File: config.mk
export PLATFORM = ihp-sg13g2
export DESIGN_NAME = dmem_bus_bridge
export DESIGN_NICKNAME = d
export VERILOG_FILES = /design/src/rtl/dmem_bus_bridge.sv
export SDC_FILE = /design/constraint.sdc
export NUM_CORES = 1
export LEC_CHECK = 0
export BUFFER_PORTS_ARGS = -buffer_cell sg13g2_buf_2
export CORE_MARGIN = 18
export CORE_UTILIZATION = 57
export CTS_BUF_LIST = sg13g2_buf_8
export CTS_CLUSTER_SIZE = 8
export DETAILED_ROUTE_END_ITERATION = 7
export HOLD_SLACK_MARGIN = 0.15
export PLACE_DENSITY = 0.9
export SYNTH_ARGS = -nofsm -noshare
export SYNTH_HDL_FRONTEND = slang
export SYNTH_SLANG_ARGS = --single-unit
File: constraint.sdc
create_clock -name clk -period 3.6 [get_ports clk]
set_clock_uncertainty 0.2 [all_clocks]
set_input_delay 0 -clock clk [delete_from_list [all_inputs] [get_ports clk]]
set_output_delay 0 -clock clk [all_outputs]
set_load 0.01 [all_outputs]
File: src/rtl/dmem_bus_bridge.sv
// Data-memory bridge: turns core load/store requests into single-beat bus
// transactions, stalling the core until the access retires in DONE.
module dmem_bus_bridge #(
  parameter int unsigned TIMEOUT = 255
) (
  input  logic        clk,
  input  logic        rst,
  input  logic [31:0] addr,
  input  logic [31:0] wdata,
  input  logic [1:0]  wen,
  input  logic        ren,
  output logic [31:0] rdata,
  output logic        stall,
  output logic        err,
  output logic        bus_req,
  output logic        bus_we,
  output logic [31:0] bus_addr,
  output logic [31:0] bus_wdata,
  output logic [3:0]  bus_strb,
  input  logic        bus_ready,
  input  logic [31:0] bus_rdata,
  input  logic        bus_err
);

  localparam int unsigned CNT_W = 8;
  localparam logic [CNT_W-1:0] CNT_LAST = CNT_W'(TIMEOUT - 1);

  typedef enum logic [1:0] {
    S_IDLE = 2'd0,
    S_REQ  = 2'd1,
    S_DONE = 2'd2
  } state_t;

  state_t           r_state;
  logic [CNT_W-1:0] r_cnt;
  logic [1:0]       r_addr_lo;
  logic             r_store;
  logic [31:0]      r_rdata;
  logic             r_err;
  logic             r_bus_req;
  logic             r_bus_we;
  logic [31:0]      r_bus_addr;
  logic [31:0]      r_bus_wdata;
  logic [3:0]       r_bus_strb;

  logic             w_active;
  logic             w_store;
  logic             w_misaligned;
  logic [3:0]       w_strb;
  logic [31:0]      w_wdata_rep;
  logic [31:0]      w_rdata_shift;

  // A store wins over a simultaneous load request.
  assign w_store  = (wen != 2'b00);
  assign w_active = w_store || ren;

  // Loads carry no size, so they are full-word reads and can never be misaligned;
  // the core extracts and extends the right-aligned bytes itself.
  assign w_misaligned = ((wen == 2'b10) && addr[0]) ||
                        ((wen == 2'b11) && (addr[1:0] != 2'b00));

  always_comb begin
    w_strb      = 4'b0000;
    w_wdata_rep = 32'h0000_0000;
    case (wen)
      2'b01: begin
        w_strb      = 4'b0001 << addr[1:0];
        w_wdata_rep = {4{wdata[7:0]}};
      end
      2'b10: begin
        w_strb      = 4'b0011 << {addr[1], 1'b0};
        w_wdata_rep = {2{wdata[15:0]}};
      end
      2'b11: begin
        w_strb      = 4'b1111;
        w_wdata_rep = wdata;
      end
      default: ;
    endcase
  end

  assign w_rdata_shift = bus_rdata >> {r_addr_lo, 3'b000};

  // Stall is combinational in IDLE so the core freezes in the same cycle it asks.
  assign stall = !rst && ((r_state == S_REQ) || ((r_state == S_IDLE) && w_active));

  always_ff @(posedge clk or posedge rst) begin
    if (rst) begin
      r_state     <= S_IDLE;
      r_cnt       <= '0;
      r_addr_lo   <= 2'b00;
      r_store     <= 1'b0;
      r_rdata     <= '0;
      r_err       <= 1'b0;
      r_bus_req   <= 1'b0;
      r_bus_we    <= 1'b0;
      r_bus_addr  <= '0;
      r_bus_wdata <= '0;
      r_bus_strb  <= 4'b0000;
    end else begin
      case (r_state)
        S_IDLE: begin
          if (w_active) begin
            r_addr_lo <= addr[1:0];
            r_store   <= w_store;
            if (w_misaligned) begin
              r_err   <= 1'b1;
              r_state <= S_DONE;
            end else begin
              r_state     <= S_REQ;
              r_cnt       <= '0;
              r_bus_req   <= 1'b1;
              r_bus_we    <= w_store;
              r_bus_addr  <= {addr[31:2], 2'b00};
              r_bus_wdata <= w_wdata_rep;
              r_bus_strb  <= w_strb;
            end
          end
        end
        S_REQ: begin
          if (bus_ready) begin
            r_state   <= S_DONE;
            r_bus_req <= 1'b0;
            r_err     <= bus_err;
            if (!r_store) begin
              r_rdata <= w_rdata_shift;
            end
          end else if (r_cnt == CNT_LAST) begin
            // Slave never answered: abort with a fault and no data.
            r_state   <= S_DONE;
            r_bus_req <= 1'b0;
            r_err     <= 1'b1;
            r_rdata   <= '0;
          end else begin
            r_cnt <= r_cnt + 1'b1;
          end
        end
        S_DONE: begin
          r_state <= S_IDLE;
        end
        default: begin
          r_state <= S_IDLE;
        end
      endcase
    end
  end

  assign rdata     = r_rdata;
  assign err       = r_err;
  assign bus_req   = r_bus_req;
  assign bus_we    = r_bus_we;
  assign bus_addr  = r_bus_addr;
  assign bus_wdata = r_bus_wdata;
  assign bus_strb  = r_bus_strb;

endmodule
==> metrics.yaml, run 1 <==
outcome: "did not finish"
lastStage: "5_1_grt"
first-error: "[ERROR DPL-0038] Utilization greater than 100%, impossible to legalize"
dpl.hpwl_um: 18900
grt_max_degree: 17
cts_buffer_depth: 3
synthMuxAreaShare_pct: 11.31
cts_made_buffers: 49
dpl_cell_area_sq_um: 11980
synth-xor-area-share_pct: 0.2873
rows: 34
place.port_buffers: 204
io_pins: 207
seq_area_frac_synth_pct: 55.27
synth_compound_area_share_pct: 12.91
synthDistinctLibCells: 34
synth_area_sq_um: 10110
postCtsSetupBuffers: 0
initial_core_util_pct: 59.36
cts_max_level: 5
cts.sink_count: 114
synth_simple_gate_area_share_pct: 14.81
synth_comb_area_leader: "simple AND/OR/NAND/NOR gates"
gp_congestion: 0.6253
die_w_um: 169.2
syn_inst: 545
cts_root_buf: "buf_8"
yosys_warnings: 1
fp.dieH_um: 169.2
syn_avg_cell_area_sq_um: 18.54
synth_seq_cells: 114
-- per-stage QoR --
stage               hold slack, ns  setup WS [ns]  instances  utilization (%)
detailed placement        -0.02819          1.571        769            70.34
global placement          -0.03409          1.650        769            70.34
floorplan                  -0.1647          1.237        546                -
CTS                        -0.2409          1.190        999            93.60
-- what timing repair did --
action / 4_1_cts
hold buffers: 167
hold endpoints to repair: 122
resized for setup: 0
-- logic make-up after synthesis --
logic type | Yosys count
AOI/OAI and AO/OA | 128
xor gates and xnor gates | 2
buffers and inverters | 60
DFF | 114
muxes | 63
other | 1
and+or+nand+nor | 177
-- synth_stat cells --
cell type	number	area share (%)
a21o_1	14	1.8
a21oi_1	3	0.27
a21oi_2	1	0.14
a221oi_1	2	0.29
a22oi_1	43	4.6
and2_1	4	0.36
and3_1	1	0.13
and4_1	1	0.14
buf_1	19	1.4
buf_2	12	1.1
buf_4	12	1.7
buf_8	1	0.23
dfrbpq_1	114	55
inv_1	14	0.75
inv_2	1	0.072
inv_4	1	0.11
mux2_1	63	11
nand2_1	84	6.0
nand2_2	1	0.11
nand2b_1	14	1.3
nand3_1	24	2.2
nand3b_1	1	0.13
nand4_1	3	0.32
nor2_1	10	0.72
nor2_2	2	0.22
nor2b_1	3	0.27
nor3_1	11	0.99
nor3_2	4	0.65
nor4_1	3	0.32
o21ai_1	65	5.8
or2_1	10	0.90
or3_1	1	0.13
tielo	1	0.072
xor2_1	2	0.29
==> run 2, diff against run 1 <==
==> config.mk (replaced) <==
export PLATFORM = ihp-sg13g2
export DESIGN_NAME = dmem_bus_bridge
export DESIGN_NICKNAME = d
export VERILOG_FILES = /design/src/rtl/dmem_bus_bridge.sv
export SDC_FILE = /design/constraint.sdc
export NUM_CORES = 1
export LEC_CHECK = 0
export BUFFER_PORTS_ARGS = -buffer_cell sg13g2_buf_2
export CORE_MARGIN = 18
export CORE_UTILIZATION = 40
export DETAILED_ROUTE_END_ITERATION = 7
export PLACE_DENSITY_LB_ADDON = 0.15
export SYNTH_ARGS = -nofsm -noshare
export SYNTH_HDL_FRONTEND = slang
export SYNTH_SLANG_ARGS = --single-unit
==> run 2 against run 1 <==
Effect of this change:
- the flow now finishes, with violations (max-fanout violations)
- synthesized cell count is the same
- synthesized area is the same
==> metrics.yaml, run 2 <==
rrSetupSlack_ns: 1.34
cts.sink_count: 114  # unchanged
synth_area_sq_um: 10110  # unchanged
whs_path_depth: 4
wire_per_inst_um: 28.31
synthDistinctLibCells: 34  # unchanged
rows: 41  # was 34
metal4_length_um: 525
netlist_top_cells_area: "dfrbpq_1 (55%), mux2_1 (11%), nand2_1 (6.0%)"  # unchanged
grt_max_degree: 17
hp-class: "input pin to flip-flop"
io_pins: 207  # unchanged
cp_max_fo: 8
critical_path_arrival_ns: 2.31
p_leak_nw: 688.7
place.port_buffers: 204  # unchanged
vias: 5717
die_area_sq_um: 38010
die_w_um: 195.0  # was 169.2 um
r2r_start: "r_addr_lo[0]"
multi_input_area_sq_um: 3975
syn_avg_cell_area_sq_um: 18.54  # unchanged
timing.critical_path.mode_cell: "dlygate4sd3_1"
n_fill_cell: 1145
syn_inst: 545  # unchanged
fp.dieH_um: 195.0  # was 169.2 um
slowest_delay_ns: 0.42
post-route-period-util_pct: 62.85
drt_iter0_markers: 348
grt_pass1_vias: 6071
antennaDiodeCount: 0
cts_root_buf: "buf_8"  # unchanged
taps: 0
seq_area_frac_synth_pct: 55.27  # unchanged
drive_gt1_share_pct: 26.56
pwr_density_cell_nw_per_um2: 384.3
worstMarginPinSlew_ns: 0.6736
fin_crit_ns: 2.263
cap_violations: 0
drc: 0
start_kind: "flip-flop"
dp_cells: 772  # was 769
drt_pass1_iterations: 4
path_buf_inv: 4
finalPower_mw: 6.219
syn_to_final_growth_pct: 60.13
cts_max_level: 5  # unchanged
fin_util_pct: 65.92
crit_family: "buffers and inverters"
routed_wl_um: 28150
outcome: "finished, violations left"  # was did not finish
yosysMostFrequentCell: "dfrbpq_1"  # unchanged
fmax_mhz: 442.0
cts_resized: 0  # unchanged
violations: "max-fanout violations"
critPathRequiredTime_ns: 3.65
regArea_sq_um: 5585
rsz0062_at_grt: "no"
worstSetupPathType: "flip-flop to flip-flop"
detail-route-antenna-nets: 0
crit_path_cell_trace: "buf_1, inv_2, nor2_1, a22oi_1, dlygate4sd3_1, nor3_1, dlygate4sd3_1, a21o_1"
tns_ns: 0
slowest_stage: "dlygate4sd3_1"
wirelength_metal2_um: 15230
nets: 1085
final_common_cell: "buf_2"
cts_made_buffers: 49  # unchanged
initial_core_util_pct: 41.17  # was 59.36%
critPathCaptureType: "flip-flop"
synth_seq_cells: 114  # unchanged
dpl.hpwl_um: 19270  # was 18900 um
grt_use_total_pct: 9.862
gp_congestion: 0.6060  # was 0.6253
vias_per_cell: 5.752
slew_headroom_pct: 73.13
reg2reg_to: "rdata[15]"
rr_worst_depth: 8
pre_cts_slack_ns: 1.675  # was 1.571 ns
cts_tree: "done"
final-hold-violation-count: 0
stdcell_count: 994
ys.flop_type: "dfrbpq_1"  # unchanged
core_sq_um: 24550
insertion_delay_ns: 0.37
antenna_found_initial: 0
gr-total-overflow: 0
cts_buffer_depth: 3  # unchanged
synth_top_area_share_pct: 55.27  # unchanged
drv_fanout: 1
finalMaxSlewViolations: 0
yosysTopAreaCell: "dfrbpq_1"  # unchanged
final_cell_mix: "buf_2 (204), dlygate4sd3_1 (159), dfrbpq_1 (114)"
postCtsSetupBuffers: 0  # unchanged
path_clk_slew_ns: 0.02
min_from: "bus_rdata[31]"
synthTopCellsByCount: "dfrbpq_1 (114), nand2_1 (84), o21ai_1 (65), mux2_1 (63), a22oi_1 (43)"  # unchanged
grt_pass1_wl_um: 43560
setup_viol: 0
holdPathEnd: "rdata[31]"
layout_setup_ws_ns: 1.337
yosys_warnings: 1  # unchanged
metal3_length_um: 12390
vdd_drop_max_mv: 5.740
[run 2: cell counts after synthesis]
Identical to the previous run, type by type.
[run 2: metrics by stage]
stage,area [sq um],hold slack (ns)
global route,16180,0.01737
floorplan,10110,-0.1647
finish,16180,0.01851
detailed placement,12010,-0.01052
global placement,12010,-0.01026
CTS,16180,0.0009276
[run 2: how the worst max path moves through the flow]
stage	start	to	slack [ns]	cells after the start
final	r_addr_lo[0]	rdata[15]	1.34	8
after global routing	r_addr_lo[0]	rdata[15]	1.20	8
after CTS	r_addr_lo[0]	rdata[15]	1.38	8
after detailed placement	r_state[0]	bus_addr[19]	1.68	5
after global placement	r_state[0]	bus_addr[16]	1.71	5
after floorplan	rst	bus_addr[10]	1.24	1
[run 2: where the power goes]
part	switching (mW)	total [mW]	internal, mW
Combinational	0.785	1.68	0.890
Sequential	0.227	2.70	2.47
Clock	0.519	1.85	1.33
[run 2: final cells by class]
type,count,share of cell area (%)
clock buffer,49,9.295
inverter,16,0.5830
tie,2,0.08970
clock inverter,14,0.4709
multi-input combinational,370,24.57
timing repair buffer,429,30.49
sequential,114,34.51
[run 2: kinds of logic (layout without fill, tap and decap cells)]
family	Yosys count	after routing	synth area share, %
AND/OR/NAND/NOR	177	177	14.81
AO/OA/AOI/OAI	128	128	12.91
flip-flops	114	114	55.27
multiplexers	63	63	11.31
buffers and inverters	60	508	5.333
XOR/XNOR	2	2	0.2873
other	1	2	0.07182
[run 2: timing repair]
| action | in CTS | in global routing |
|---|---|---|
| setup endpoints to repair | 0 | 0 |
| endpoints found under the hold margin | 124 | 0 |
| hold buffers | 159 | 0 |
[run 2: worst min-delay path, cell delays in order]
cell,delay (ns)
dlygate4sd3_1,0.36
buf_2,0.09
nand2_1,0.05
o21ai_1,0.05
[run 2: routing by layer]
metal | up-vias | track usage, % | part of all wire [%]
Metal1 | 2899 | - | -
Metal2 | 2702 | 25.20 | 54
Metal3 | 116 | 15.32 | 44
Metal4 | 0 | 0.05793 | 1.9
Metal5 | - | 0 | 0
No activity file was read; power rests on OpenSTA's default activity.
==> run 3, diff against run 2 <==
==> constraint.sdc (replaced) <==
create_clock -name clk -period 2 [get_ports clk]
set_clock_uncertainty 0.2 [all_clocks]
set_input_delay 0 -clock clk [delete_from_list [all_inputs] [get_ports clk]]
set_output_delay 0 -clock clk [all_outputs]
set_load 0.01 [all_outputs]
==> run 3 against run 2 <==
Effect of this change:
- the flow still finishes with violations (max-fanout violations)
- sequential share of layout area fell by 0.050 points
- register-to-register slack worse by 1.2 ns
- core utilization is 0.096 points higher
- non-clock buffer count grew 3
- first-iteration DRC count increased by 17%
- sequential cell count unchanged
- hold slack improved by 0.011 ns
- highest routed layer unchanged
==> metrics.yaml, run 3 (synthesis gave the netlist of run 2 again) <==
drt_iter0_markers: 406  # was 348
antenna_found_initial: 0  # unchanged
path_clk_slew_ns: 0.02  # about the same
final_common_cell: "buf_2"  # unchanged
grt_pass1_wl_um: 43460  # was 43560 um
use_metal3_pct: 14.89  # was 15.32%
slowest_delay_ns: 0.42  # about the same
dpl_cell_area_sq_um: 12020  # was 12010 sq um
critical_path_arrival_ns: 1.88  # was 2.31 ns
antennaDiodeCount: 0  # unchanged
place.port_buffers: 204  # unchanged
grt_pass1_vias: 6039  # was 6071
cts_made_buffers: 49  # unchanged
taps: 0  # unchanged
drv_fanout: 1  # unchanged
final-hold-violation-count: 0  # unchanged
core_sq_um: 24550  # unchanged
cp_max_fo: 8  # unchanged
setup_viol: 0  # unchanged
fp.dieH_um: 195.0  # unchanged
grt_use_total_pct: 9.971  # was 9.862%
critPathRequiredTime_ns: 2.03  # was 3.65 ns
fin_util_pct: 66.02  # was 65.92%
insertion_delay_ns: 0.36  # was 0.37 ns
use_metal2_pct: 26.24  # was 25.20%
seqPwrFrac_pct: 43.4  # about the same
grt_max_degree: 17  # unchanged
die_w_um: 195.0  # unchanged
p_comb_share_pct: 27.1  # was 26.9%
p_sw_share_pct: 24.65  # was 24.61%
initial_core_util_pct: 41.17  # unchanged
detail-route-antenna-nets: 0  # unchanged
rsz0062_at_grt: "no"  # unchanged
drive_gt1_share_pct: 26.68  # was 26.56%
r2r_start: "r_addr_lo[1]"  # was r_addr_lo[0]
wire_per_inst_um: 28.74  # was 28.31 um
critPathCaptureType: "flip-flop"  # unchanged
final_cell_mix: "buf_2 (205), dlygate4sd3_1 (159), dfrbpq_1 (114)"  # was buf_2 (204), dlygate4sd3_1 (159), dfrbpq_1 (114)
vias: 5637  # was 5717
postCtsSetupBuffers: 0  # unchanged
dpl.hpwl_um: 19340  # was 19270 um
syn_to_final_growth_pct: 60.36  # was 60.13%
post-route-period-util_pct: 92.60  # was 62.85%
worstSetupPathType: "flip-flop to flip-flop"  # unchanged
pwr-share-clk_pct: 29.5  # was 29.7%
whs_path_depth: 3  # was 4
rrSetupSlack_ns: 0.15  # was 1.34 ns
routed_wl_um: 28650  # was 28150 um
cts_tree: "done"  # unchanged
use_metal4_pct: 0.06952  # was 0.05793%
gr-total-overflow: 0  # unchanged
io_pins: 207  # unchanged
rows: 41  # unchanged
fmax_mhz: 540.0  # was 442.0 MHz
violations: "max-fanout violations"  # unchanged
nets: 1088  # was 1085
p_int_mw: 8.453  # was 4.688 mW
min_from: "addr[5]"  # was bus_rdata[31]
hp-class: "input pin to flip-flop"  # unchanged
cts_buffer_depth: 3  # unchanged
die_area_sq_um: 38010  # unchanged
gp_congestion: 0.5863  # was 0.6060
pwr_density_cell_nw_per_um2: 692.3  # was 384.3 nW/um^2
slew_headroom_pct: 84.48  # was 73.13%
vdd_drop_max_mv: 10.15  # was 5.740 mV
finalPower_mw: 11.22  # was 6.219 mW
crit_path_cell_trace: "buf_1, buf_1, mux2_1, or2_1, nand3_1, dlygate4sd3_1, o21ai_1"  # was buf_1, inv_2, nor2_1, a22oi_1, dlygate4sd3_1, nor3_1, dlygate4sd3_1, a21o_1
start_kind: "flip-flop"  # unchanged
worstMarginPinSlew_ns: 0.3891  # was 0.6736 ns
timing.critical_path.mode_cell: "buf_1"  # was dlygate4sd3_1
reg2reg_to: "rdata[6]"  # was rdata[15]
drt_pass1_iterations: 4  # unchanged
design_area_sq_um: 16210  # was 16180 sq um
outcome: "finished, violations left"  # unchanged
rr_worst_depth: 7  # was 8
tns_ns: 0  # unchanged
fin_crit_ns: 1.852  # was 2.263 ns
holdPathEnd: "bus_addr[5]"  # was rdata[31]
grt_busiest_layer: "Metal2"  # unchanged
whs_ns: 0.02950  # was 0.01851 ns
slowest_stage: "dlygate4sd3_1"  # unchanged
cts.sink_count: 114  # unchanged
cts_max_level: 5  # unchanged
cap_violations: 0  # unchanged
cts_root_buf: "buf_8"  # unchanged
p_leak_nw: 691.8  # was 688.7 nW
finalMaxSlewViolations: 0  # unchanged
vias_per_cell: 5.654  # was 5.752
n_fill_cell: 1126  # was 1145
switchingPower_mw: 2.765  # was 1.531 mW
drc: 0  # unchanged
[run 3: cell count changes in the layout (fill, tap and decap cells not counted)]
cell      delta
buf_1        +3
inv_1        -1
nand2b_1     -1
nand2b_2     +1
buf_4        -1
buf_2        +1
inv_2        +1
[run 3: how the worst max path moves through the flow]
stage | from | to | slack [ns] | cells after the start
after CTS | r_state[0] | bus_strb[1] | 0.10 | 7
after floorplan | rst | bus_addr[10] | 0.59 | 1
after global placement | r_cnt[3] | rdata[10] | 0.38 | 6
after global routing | r_state[0] | bus_strb[3] | 0.05 | 7
final | r_addr_lo[1] | rdata[6] | 0.15 | 7
after detailed placement | r_cnt[4] | rdata[9] | 0.33 | 6
[run 3: layout make-up]
| class | instances | area (sq um) | share of cell area [%] |
|---|---|---|---|
| Inverter | 16 | 96.16 | 0.5934 |
| Multi-Input combinational cell | 370 | 3981 | 24.56 |
| Tie cell | 2 | 14.52 | 0.08957 |
| Timing Repair Buffer | 432 | 4950 | 30.54 |
| Sequential cell | 114 | 5585 | 34.46 |
| Clock buffer | 49 | 1504 | 9.281 |
| Clock inverter | 14 | 76.20 | 0.4702 |
[run 3: stage by stage]
| step | setup slack, ns | cells |
|---|---|---|
| after floorplan | 0.5931 | 546 |
| after global placement | 0.3752 | 775 |
| after detailed placement | 0.3291 | 775 |
| after CTS | 0.1035 | 997 |
| after global routing | 0.04773 | 997 |
| final | 0.1481 | 997 |
[run 3: repair_timing]
action | CTS | global route
endpoints found under the setup margin | 0 | 2
hold buffers | 159 | 0
endpoints found under the hold margin | 134 | 0
resized for setup | 0 | 1
[run 3: worst max-delay path: cells and delay by family, from the launching register on]
kind / cells / cell delay, ns
buf+inv: 3 / 0.81
flops: 1 / 0.26
simple gates: 2 / 0.18
mux: 1 / 0.17
compound gates: 1 / 0.10
[run 3: power by group through the flow]
stage	clock network, mW	registers (mW)	logic [mW]
after global placement	0	4.87	2.57
after CTS	3.33	4.86	3.01
after floorplan	0	4.91	1.38
final	3.31	4.86	3.04
after detailed placement	0	4.87	2.61
after global routing	3.47	4.95	3.31
[run 3: routing by layer]
metal   routed length, um  up-vias
Metal1                  -     2904
Metal2              16070     2644
Metal3              12020       89
Metal4                564        0
Metal5                  0        -
